[src/rtl/nco_tune_controller.sv]
// nco_tune_controller
// Grants retune requests to the DDC NCO in round-robin order. Each granted
// frequency word is applied either as a phase-continuous linear glide or as
// a hard load with phase clear. The request is acked once the NCO has produced
// SETTLE_CYCLES valid samples at the new frequency.
module nco_tune_controller #(
    parameter int NUM_REQ       = 4,
    parameter int RAMP_SHIFT    = 3,
    parameter int SETTLE_CYCLES = 16
) (
    input  logic                       clk,
    input  logic                       rst,
    input  logic                       run,
    input  logic [NUM_REQ-1:0]         req,
    input  logic [32*NUM_REQ-1:0]      req_freq_word,
    input  logic [NUM_REQ-1:0]         req_phase_reset,
    output logic [NUM_REQ-1:0]         ack,
    output logic                       busy,
    output logic [$clog2(NUM_REQ)-1:0] grant_id,
    output logic [31:0]                nco_frequency_word,
    output logic                       nco_enable,
    output logic                       nco_phase_clear,
    input  logic                       nco_valid
);

    localparam int ID_W  = $clog2(NUM_REQ);
    localparam int SET_W = $clog2(SETTLE_CYCLES + 1);
    localparam int CNT_W = (SET_W > RAMP_SHIFT + 1) ? SET_W : RAMP_SHIFT + 1;
    localparam logic [CNT_W-1:0] RAMP_LAST  = CNT_W'((1 << RAMP_SHIFT) - 1);
    localparam logic [CNT_W-1:0] SETTLE_LD  = CNT_W'(SETTLE_CYCLES);

    typedef enum logic [1:0] {S_IDLE, S_RAMP, S_SETTLE, S_ACK} state_t;

    state_t            state_reg, state_next;
    logic [ID_W-1:0]   ptr_reg, ptr_next;
    logic [ID_W-1:0]   grant_next;
    logic [31:0]       target_reg, target_next;
    logic [31:0]       step_reg, step_next;
    logic [CNT_W-1:0]  cnt_reg, cnt_next;
    logic [31:0]       word_next;
    logic [NUM_REQ-1:0] ack_next;
    logic              busy_next;
    logic              clear_next;

    logic [31:0]       word_arr [NUM_REQ];
    logic [ID_W:0]     base;
    logic [2*NUM_REQ-1:0] rot;
    logic [ID_W-1:0]   pick;
    logic              found;
    logic              hard_load;
    logic [31:0]       delta;

    // Unpack the flat request word bus into one word per requester.
    for (genvar gi = 0; gi < NUM_REQ; gi++) begin : g_word
        assign word_arr[gi] = req_freq_word[32*gi +: 32];
    end

    // Round-robin pick: rotate the request vector so the slot after the
    // pointer sits at bit 0, then take the lowest set bit.
    always_comb begin
        logic [ID_W:0] s;
        s     = '0;
        base  = {1'b0, ptr_reg} + (ID_W+1)'(1);
        rot   = {req, req} >> base;
        pick  = '0;
        found = 1'b0;
        for (int k = NUM_REQ - 1; k >= 0; k--) begin
            if (rot[k]) begin
                s = base + (ID_W+1)'(k);
                if (int'(s) >= NUM_REQ) begin
                    s = s - (ID_W+1)'(NUM_REQ);
                end
                pick  = s[ID_W-1:0];
                found = 1'b1;
            end
        end
        hard_load = req_phase_reset[pick] || (RAMP_SHIFT == 0);
        delta     = word_arr[pick] - nco_frequency_word;
    end

    // State register.
    always_ff @(posedge clk) begin
        if (rst) begin
            state_reg <= S_IDLE;
        end else begin
            state_reg <= state_next;
        end
    end

    // Next-state logic.
    always_comb begin
        state_next = state_reg;
        case (state_reg)
            S_IDLE:   if (found) state_next = hard_load ? S_SETTLE : S_RAMP;
            S_RAMP:   if (cnt_reg == '0) state_next = S_SETTLE;
            S_SETTLE: if (nco_valid && cnt_reg == CNT_W'(1)) state_next = S_ACK;
            default:  state_next = S_IDLE;
        endcase
    end

    // Next values for the registered outputs and datapath.
    always_comb begin
        ptr_next    = ptr_reg;
        grant_next  = grant_id;
        target_next = target_reg;
        step_next   = step_reg;
        cnt_next    = cnt_reg;
        word_next   = nco_frequency_word;
        busy_next   = busy;
        ack_next    = '0;
        clear_next  = 1'b0;
        case (state_reg)
            S_IDLE: begin
                if (found) begin
                    ptr_next    = pick;
                    grant_next  = pick;
                    target_next = word_arr[pick];
                    // Signed delta takes the shortest path around the wrap.
                    step_next   = $signed(delta) >>> RAMP_SHIFT;
                    busy_next   = 1'b1;
                    if (hard_load) begin
                        word_next  = word_arr[pick];
                        clear_next = req_phase_reset[pick];
                        cnt_next   = SETTLE_LD;
                    end else begin
                        cnt_next   = RAMP_LAST;
                    end
                end
            end
            S_RAMP: begin
                if (cnt_reg != '0) begin
                    word_next = nco_frequency_word + step_reg;
                    cnt_next  = cnt_reg - CNT_W'(1);
                end else begin
                    // Final step lands exactly on target, dropping the shift residue.
                    word_next = target_reg;
                    cnt_next  = SETTLE_LD;
                end
            end
            S_SETTLE: begin
                if (nco_valid) begin
                    cnt_next = cnt_reg - CNT_W'(1);
                    if (cnt_reg == CNT_W'(1)) begin
                        ack_next = NUM_REQ'(1) << grant_id;
                    end
                end
            end
            default: begin
                busy_next = 1'b0;
            end
        endcase
    end

    // Output and datapath registers; the NCO enable simply follows run.
    always_ff @(posedge clk) begin
        if (rst) begin
            ptr_reg            <= ID_W'(NUM_REQ - 1);
            grant_id           <= '0;
            target_reg         <= '0;
            step_reg           <= '0;
            cnt_reg            <= '0;
            nco_frequency_word <= '0;
            busy               <= 1'b0;
            ack                <= '0;
            nco_phase_clear    <= 1'b0;
            nco_enable         <= 1'b0;
        end else begin
            ptr_reg            <= ptr_next;
            grant_id           <= grant_next;
            target_reg         <= target_next;
            step_reg           <= step_next;
            cnt_reg            <= cnt_next;
            nco_frequency_word <= word_next;
            busy               <= busy_next;
            ack                <= ack_next;
            nco_phase_clear    <= clear_next;
            nco_enable         <= run;
        end
    end

endmodule

[config.mk]
export PLATFORM = asap7
export DESIGN_NAME = nco_tune_controller
export DESIGN_NICKNAME = d
export VERILOG_FILES = /design/src/rtl/nco_tune_controller.sv
export SDC_FILE = /design/constraint.sdc
export NUM_CORES = 1
export LEC_CHECK = 0
export ABC_AREA = 1
export BUFFER_PORTS_ARGS = -buffer_cell BUFx4_ASAP7_75t_R
export CORE_ASPECT_RATIO = 1.75
export CORE_MARGIN = 2
export CORE_UTILIZATION = 44
export CORNER = BC
export CTS_CLUSTER_SIZE = 12
export DETAILED_ROUTE_END_ITERATION = 8
export PLACE_DENSITY_LB_ADDON = 0.15
export SLEW_MARGIN = 20
export SYNTH_ARGS = -nofsm -noshare
export SYNTH_HDL_FRONTEND = slang
export SYNTH_SLANG_ARGS = --single-unit
export TNS_END_PERCENT = 50
[constraint.sdc]
# times in ps, capacitances in fF
create_clock -name clk -period 338 [get_ports clk]
set_input_delay 16.9 -clock clk [delete_from_list [all_inputs] [get_ports clk]]
set_output_delay 16.9 -clock clk [all_outputs]
set_load 0.5 [all_outputs]
==> reports/metrics.cfg, run 1 <==
[timing]
fmax_mhz=2550
setup_slack_ps=-54.6
fin_skew_ps=5.21
finalSetupViolCount=60
worst_pin_slew_ps=214
rsz0062_at_grt=yes
min_period_ps=393
tns_ps=-1944
max_slew_margin_pct=33.0
slew_viol_final=0
fin_crit_sh_pct=116
hold_viol=0

[global_route]
grt_pass1_vias=16706
grt_max_degree=67
track_usage_pct=11.1
overflow=0
grt_first_pass_wirelength_um=9260

[worst_setup_path]
arrival_ps=429
crit_type=register to register
worstPathRequired_ps=375
startpoint_type=register
critPathMaxFanout=7
crit_path_end_kind=register

[clock_tree]
clk_latency_ps=48
clockBufferDepth=2
htree_levels=3
clk_pin_slew_ps=19
cts_tree=done
root_buffer=BUFx8
cts_buffers=9
clock-sinks=111

[floorplanning]
core_um2=468
die_w_um=20.4
die_height_um=32.8
die_area_um2=670
boundaryPins=181
num_rows=106
start_util_pct=44.5

[yosys]
ys_seq_elements=111
ys_types=43
yosysTopAreaCell=AOI21x1
synth_compound_area_share_pct=41.8
synthAdderAreaFrac_pct=0.511
synth-simple-area-share_pct=24.4
synth_comb_area_leader=compound AO/OA/AOI/OAI gates
synth_area_leaders=AOI21x1 (17%), DFFHQNx1 (16%), OAI21x1 (11%)
synth.net_count=2032
synth_top_area_share_pct=17.4
syn-instance-count=1890
synthXorXnorAreaFrac_pct=5.87
syn_area_per_cell_um2=0.110
ys_seq_area_share_pct=15.5
synth_warnings=1
syn_area_um2=208

[placed_design]
place_hpwl_um=5240
place_area_um2=254
place.gp.congestion=0.639
port_buffers=180

[worst_hold_path]
hp-class=primary input to register

[finish]
diodes=0
ff_latch_area_um2=32.4
final_cell_mix=AOI21x1 (311), BUFx3 (301), INVx1 (298), OAI21x1 (201), BUFx4 (180)
final_nets=2498
fillers=2730
drive_gt1_share_pct=39.7
multi_input_area_um2=153
stdcell_area_um2=265
area_delta_synth_final_pct=27.0
layout_commonest_cell=AOI21x1

[status]
outcome=complete, but fails checks
violations=setup timing

[detailed_routing]
drtAntennaViolNets=0
totalWireLength_um=6160
first_pass_iters=4
drc=0
vias=17566
drt_iter0_markers=145
post_drt_wl_per_cell_um=2.40
viasPerCell=6.83

[job]
maxCapViolations=0

logic make-up after synthesis:
group	count (synthesis)
flops	111
fa+ha+maj	7
simple gates	486
xor+xnor	76
buf+inv	426
compound gates	784
through the flow:
step | utilization, % | setup slack (ps) | hold WS [ps] | instances
after floorplan | - | -40.5 | 19.1 | 1890
after global placement | 54.2 | -55.2 | 36.6 | 2497
after detailed placement | 54.2 | -60.9 | 36.7 | 2497
after CTS | 56.1 | -49.4 | 7.96 | 2554
after global routing | 56.5 | -65.1 | 8.82 | 2572
final | 56.5 | -54.6 | 11.3 | 2572
per-layer routing:
metal / routed length, µm / global-route usage [%]
M5: 167 / 2.34
M3: 3290 / 24.9
M4: 554 / 3.26
M7: 0 / 0
M2: 2150 / 22.5
M6: 0 / 0
timing repair:
| action | 4_1_cts | 5_1_grt |
|---|---|---|
| endpoints found under the setup margin | 60 | 61 |
| gates cloned | 8 | 1 |
| setup buffers | 33 | 17 |
| pin swaps | 60 | 34 |
| resized for setup | 52 | 7 |
| hold buffers | 2 | 0 |
| hold endpoints to repair | 1 | 0 |
final cells by class:
class	count	share of cell area, %
inverters	322	5.52
flip-flops and latches	111	12.2
repair buffers	558	21.2
well taps	212	2.34
clock buffers	10	0.639
clock inverters	5	0.276
multi-input cells	1354	57.8
synth_stat cells, drive strengths merged:
library cell    n
NOR2          163
AO21          156
OA21           86
AOI21         311
AND2           74
XNOR2          11
OR5             1
OA211           3
NAND3          49
FA              2
AO221           3
OA22            2
OR2             5
AND3           18
OR4             2
NOR3            5
AOI211          1
BUF           104
XOR2           65
AND4            1
AO32            1
INV           322
NAND2         168
OAI22           7
AOI22           1
DFFHQN        111
MAJ             5
AOI221         12
OAI21         201
final timing paths:
kind          startpoint           end  slack [ps]  cells after the start
min reg2reg  grant_id[0]        ack[2]          41                      1
max           ptr_reg[0]  step_reg[21]         -55                     23
min                  rst    cnt_reg[1]          11                      2
max reg2reg   ptr_reg[0]  step_reg[21]         -55                     23
critical path: stages (launching register included):
cell and delay, ps:
DFFHQNx1 43, BUFx6f 20, INVx8 9, NAND2x2 10, NAND2x2 11, NOR2x2 12
INVx2 10, OAI21x1 19, NAND2x2 19, BUFx6f 17, BUFx4f 18, BUFx3 15
AOI21x1 8, OAI21x1 13, NAND2x2 12, XOR2x2 34, NOR2x2 16, NAND2x2 19
NOR2x2 13, NAND2x2 11, NOR2x2 12, NOR2x1 10, AOI21x1 9, AOI21x1 9
Power of run 1 is not shown: default switching activity piles up to over one toggle a cycle in this logic, so the estimate is an artifact.
==> run 2, diff against run 1 <==
--- a/config.mk
+++ b/config.mk
@@ -6,6 +6,7 @@
 export NUM_CORES = 1
 export LEC_CHECK = 0
 export ABC_AREA = 1
+export ABC_CLOCK_PERIOD_IN_PS = 338
 export BUFFER_PORTS_ARGS = -buffer_cell BUFx4_ASAP7_75t_R
 export CORE_ASPECT_RATIO = 1.75
 export CORE_MARGIN = 2
@@ -14,6 +15,7 @@
 export CTS_CLUSTER_SIZE = 12
 export DETAILED_ROUTE_END_ITERATION = 8
 export PLACE_DENSITY_LB_ADDON = 0.15
+export SKIP_CTS_REPAIR_TIMING = 1
 export SLEW_MARGIN = 20
 export SYNTH_ARGS = -nofsm -noshare
 export SYNTH_HDL_FRONTEND = slang
==> run 2 against run 1 <==
  * The run still ends with setup timing unresolved
  * Wire length is 1.7% lower
  * Final cell count decreased by 0.43%
  * Flip-flop and latch count unchanged
  * Core utilization is 0.41 points lower
  * Clock skew fell by 0.47 ps
  * Via count shrank 0.12%
  * Critical path type unchanged
==> reports/metrics.cfg, run 2 (synthesis gave the netlist of run 1 again) <==
[floorplanning]
die_height_um=32.8  ; unchanged
num_rows=106  ; unchanged
die_w_um=20.4  ; unchanged
start_util_pct=44.5  ; unchanged
boundaryPins=181  ; unchanged
core_um2=468  ; unchanged
die_area_um2=670  ; unchanged

[detailed_routing]
vias=17545  ; -0.12%
drt_iter0_markers=152  ; +4.8%
drtAntennaViolNets=0  ; unchanged
drc=0  ; unchanged
totalWireLength_um=6060  ; -1.7%
first_pass_iters=5  ; +1
post_drt_wl_per_cell_um=2.37  ; -1.3%
viasPerCell=6.85  ; +0.31%

[clock_tree]
cts_buffers=9  ; unchanged
clk_latency_ps=47  ; about the same
clock-sinks=111  ; unchanged
clockBufferDepth=2  ; unchanged
cts_tree=done
clk_pin_slew_ps=18  ; about the same
htree_levels=3  ; unchanged
root_buffer=BUFx8

[placed_design]
place_hpwl_um=5240  ; unchanged
place.gp.congestion=0.639  ; unchanged
place_area_um2=254  ; unchanged
port_buffers=180  ; unchanged

[worst_hold_path]
hp-class=primary input to register
hp-start=rst
whs_path_depth=2  ; unchanged
holdPathEnd=cnt_reg[2]

[finish]
drive_gt1_share_pct=39.5  ; -0.24 points
stdcell_area_um2=263  ; -0.72%
diodes=0  ; unchanged
final_nets=2487  ; -0.44%
layout_commonest_cell=AOI21x1
final_cell_mix=AOI21x1 (311), BUFx3 (306), INVx1 (299), OAI21x1 (201), BUFx4 (180)
area_delta_synth_final_pct=26.1
fillers=2736  ; +0.22%

[timing]
fin_skew_ps=4.73  ; -0.474 ps
setup_slack_ps=-57.2  ; -2.52 ps
rsz0062_at_grt=yes
slew_viol_final=0  ; unchanged
fmax_mhz=2530  ; -0.64%
fin_crit_sh_pct=117  ; +0.74 points
min_period_ps=395  ; +2.52 ps
finalSetupViolCount=59  ; -1.7%
hold_viol=0  ; unchanged
worst_pin_slew_ps=224  ; +9.70 ps
max_slew_margin_pct=29.9  ; -3.0 points

[worst_setup_path]
worstPathRequired_ps=371  ; -4 ps
arrival_ps=428  ; -2 ps
r2r-start=ptr_reg[0]
regToRegSetupSlack_ps=-57  ; -3 ps
crit_type=register to register
crit_path_end_kind=register
startpoint_type=register
critPathMaxFanout=12  ; +5
reg2reg_depth=22  ; -4.3%
rr_endpoint=step_reg[14]

[global_route]
grt_max_degree=67  ; unchanged
grt_pass1_vias=16444  ; -1.6%
track_usage_pct=10.8  ; -0.25 points
overflow=0  ; unchanged
grt_first_pass_wirelength_um=9070  ; -2.0%

[job]
maxCapViolations=0  ; unchanged

[status]
outcome=complete, but fails checks
violations=setup timing

run 2: cell count changes in the layout (fill, tap and decap cells not counted), sizes merged:
cell,delta
BUF,-10
NOR2,-1
run 2: metrics by stage:
stage	TNS, ps	hold slack, ps	utilization, %	setup WS [ps]	instances
finish	-1972	10.6	56.1	-57.2	2561
global route	-2766	8.79	56.1	-68.8	2561
CTS	-1918	-16.0	54.8	-58.0	2512
detailed placement	-1951	36.7	54.2	-60.9	2497
global placement	-1664	36.6	54.2	-55.2	2497
floorplan	-919	19.1	-	-40.5	1890
run 2: area by class of cell:
type | instances | area (µm²) | area share (%)
Inverter | 322 | 14.6 | 5.54
Clock buffer | 10 | 1.69 | 0.644
Multi-Input combinational cell | 1353 | 153 | 58.1
Tap cell | 212 | 6.18 | 2.35
Clock inverter | 5 | 0.729 | 0.278
Sequential cell | 111 | 32.4 | 12.3
Timing Repair Buffer | 548 | 54.5 | 20.7
run 2: how the worst max path moves through the flow:
stage          cells past startpoint      endpoint  startpoint
3_3_place_gp                      24  step_reg[26]  ptr_reg[0]
6_report                          22  step_reg[14]  ptr_reg[0]
5_1_grt                           25  step_reg[28]  ptr_reg[0]
3_5_place_dp                      24  step_reg[26]  ptr_reg[0]
2_1_floorplan                     20  step_reg[10]  ptr_reg[0]
4_1_cts                           24  step_reg[26]  ptr_reg[0]
run 2: critical path: stages (launching register included):
cell and delay (ps):
DFFHQNx1 42, BUFx6f 20, NAND2x1 20, AOI21x1 15, NOR2x2 12, BUFx6f 14, NOR2x1 7, INVx1 8
OAI21x1 15, INVx2 13, BUFx6f 18, OAI21x1 21, AOI21x1 17, INVx2 10, NAND2x2 17, NOR2x2 17
BUFx6f 16, NAND2x2 8, BUFx3 15, OAI21x1 12, AOI21x1 13, XOR2x2 23, AOI21x1 9
run 2: metal layers:
layer | up-vias | part of all wire, % | routed length, µm | GRT usage, %
M7 | - | 0 | 0 | 0
M6 | 0 | 0 | 0 | 0
M5 | 0 | 2.7 | 166 | 2.35
M4 | 78 | 9.0 | 546 | 3.07
M3 | 796 | 53 | 3200 | 24.0
M2 | 9607 | 35 | 2150 | 22.4
M1 | 7064 | - | - | -
Power of run 2 is left out for the same reason.
==> run 3, diff against run 2 <==
--- a/config.mk
+++ b/config.mk
@@ -12,6 +12,7 @@
 export CORE_MARGIN = 2
 export CORE_UTILIZATION = 44
 export CORNER = BC
+export CTS_BUF_LIST = BUFx8_ASAP7_75t_R
 export CTS_CLUSTER_SIZE = 12
 export DETAILED_ROUTE_END_ITERATION = 8
 export PLACE_DENSITY_LB_ADDON = 0.15
==> run 3 against run 2 <==
  * The run still ends with setup timing unresolved
  * Core utilization about the same
  * Setup slack about the same
  * Wire length about the same
  * Cell area barely moved
  * Via count barely moved
  * Global-route usage stayed put
  * Sequential share of layout area is essentially flat
  * Fmax is essentially flat
  * Register-to-register slack about the same
  * Flip-flop and latch count is the same
==> reports/metrics.cfg, run 3 (synthesis gave the netlist of run 1 again) <==
[status]
outcome=complete, but fails checks
violations=setup timing

[finish]
finish.utilization_pct=56.1  ; about the same
drive_gt1_share_pct=39.5  ; unchanged
area_delta_synth_final_pct=26.1  ; about the same
final_cell_mix=AOI21x1 (311), BUFx3 (306), INVx1 (299), OAI21x1 (201), BUFx4 (180)
layout_commonest_cell=AOI21x1
diodes=0  ; unchanged
fillers=2735  ; -0.037%
final_nets=2487  ; unchanged

[timing]
rsz0062_at_grt=yes
finalSetupViolCount=59  ; unchanged
timing.hold.ws_ps=10.8  ; +0.188 ps
fin_crit_sh_pct=117  ; about the same
tns_ps=-1971  ; +0.620 ps
hold_viol=0  ; unchanged
max_slew_margin_pct=30.6  ; +0.61 points
fin_skew_ps=4.74  ; +0.00516 ps
worst_pin_slew_ps=222  ; -1.94 ps
setup_slack_ps=-57.2  ; -0.00850 ps
min_period_ps=395  ; +0.00850 ps
fmax_mhz=2530  ; about the same
slew_viol_final=0  ; unchanged

[floorplanning]
die_area_um2=670  ; unchanged
die_w_um=20.4  ; unchanged
num_rows=106  ; unchanged
core_um2=468  ; unchanged
boundaryPins=181  ; unchanged
start_util_pct=44.5  ; unchanged
die_height_um=32.8  ; unchanged

[clock_tree]
cts_buffers=9  ; unchanged
cts_tree=done
clockBufferDepth=2  ; unchanged
root_buffer=BUFx8
clk_pin_slew_ps=18  ; about the same
clock-sinks=111  ; unchanged
htree_levels=3  ; unchanged
clk_latency_ps=47  ; about the same

[global_route]
grt_max_degree=67  ; unchanged
overflow=0  ; unchanged
grt_first_pass_wirelength_um=9070  ; unchanged
grt_pass1_vias=16444  ; unchanged
track_usage_pct=10.8  ; unchanged

[placed_design]
place_hpwl_um=5240  ; unchanged
place.gp.congestion=0.639  ; unchanged
port_buffers=180  ; unchanged

[worst_setup_path]
arrival_ps=428  ; about the same
critPathMaxFanout=12  ; unchanged
startpoint_type=register
rr_endpoint=step_reg[14]
worstPathRequired_ps=371  ; about the same
reg2reg_depth=22  ; unchanged
r2r-start=ptr_reg[0]
crit_type=register to register
crit_path_end_kind=register
regToRegSetupSlack_ps=-57  ; about the same

[detailed_routing]
wl_m4_um=547  ; +0.18%
totalWireLength_um=6060  ; about the same
viasPerCell=6.85  ; about the same
drt_iter0_markers=152  ; unchanged
drtAntennaViolNets=0  ; unchanged
first_pass_iters=5  ; unchanged
vias=17552  ; +0.040%
post_drt_wl_per_cell_um=2.37  ; about the same
m3_length_um=3200  ; about the same
m2Wirelength_um=2150  ; about the same
drc=0  ; unchanged

[worst_hold_path]
whs_path_depth=2  ; unchanged
hp-start=rst
hp-class=primary input to register
holdPathEnd=cnt_reg[2]

[job]
maxCapViolations=0  ; unchanged

run 3: routing by layer:
layer  up-vias  global-route usage (%)  share of wire (%)
M7           -                       0                  0
M4          78                    3.07                9.0
M6           0                       0                  0
M1        7064                       -                  -
M2        9615                    22.4                 35
M5           0                    2.35                2.7
M3         795                    24.0                 53
run 3: layout make-up:
cell class | count | area [µm²] | share of cell area [%]
Timing Repair Buffer | 548 | 54.5 | 20.7
Clock inverter | 5 | 0.729 | 0.278
Inverter | 322 | 14.6 | 5.54
Tap cell | 212 | 6.18 | 2.35
Sequential cell | 111 | 32.4 | 12.3
Clock buffer | 10 | 1.75 | 0.666
Multi-Input combinational cell | 1353 | 153 | 58.1
run 3: worst max-delay path: stages (launching register included):
cell and delay, ps:
DFFHQNx1 42, BUFx6f 20, NAND2x1 20, AOI21x1 15, NOR2x2 12, BUFx6f 14, NOR2x1 7, INVx1 8
OAI21x1 15, INVx2 13, BUFx6f 18, OAI21x1 21, AOI21x1 17, INVx2 10, NAND2x2 17, NOR2x2 17
BUFx6f 16, NAND2x2 8, BUFx3 15, OAI21x1 12, AOI21x1 13, XOR2x2 23, AOI21x1 9
run 3: per-stage QoR:
stage	instances	area, µm²	setup WS (ps)
floorplan	1890	209	-40.5
global placement	2497	254	-55.2
detailed placement	2497	254	-60.9
CTS	2512	256	-58.0
global route	2561	263	-68.8
finish	2561	263	-57.2
run 3: worst max path at each step:
stage                    start            to  slack (ps)
floorplan           ptr_reg[0]  step_reg[10]         -40
detailed placement  ptr_reg[0]  step_reg[26]         -61
global placement    ptr_reg[0]  step_reg[26]         -55
CTS                 ptr_reg[0]  step_reg[26]         -58
finish              ptr_reg[0]  step_reg[14]         -57
global route        ptr_reg[0]  step_reg[28]         -69
Power of run 3 is left out for the same reason.
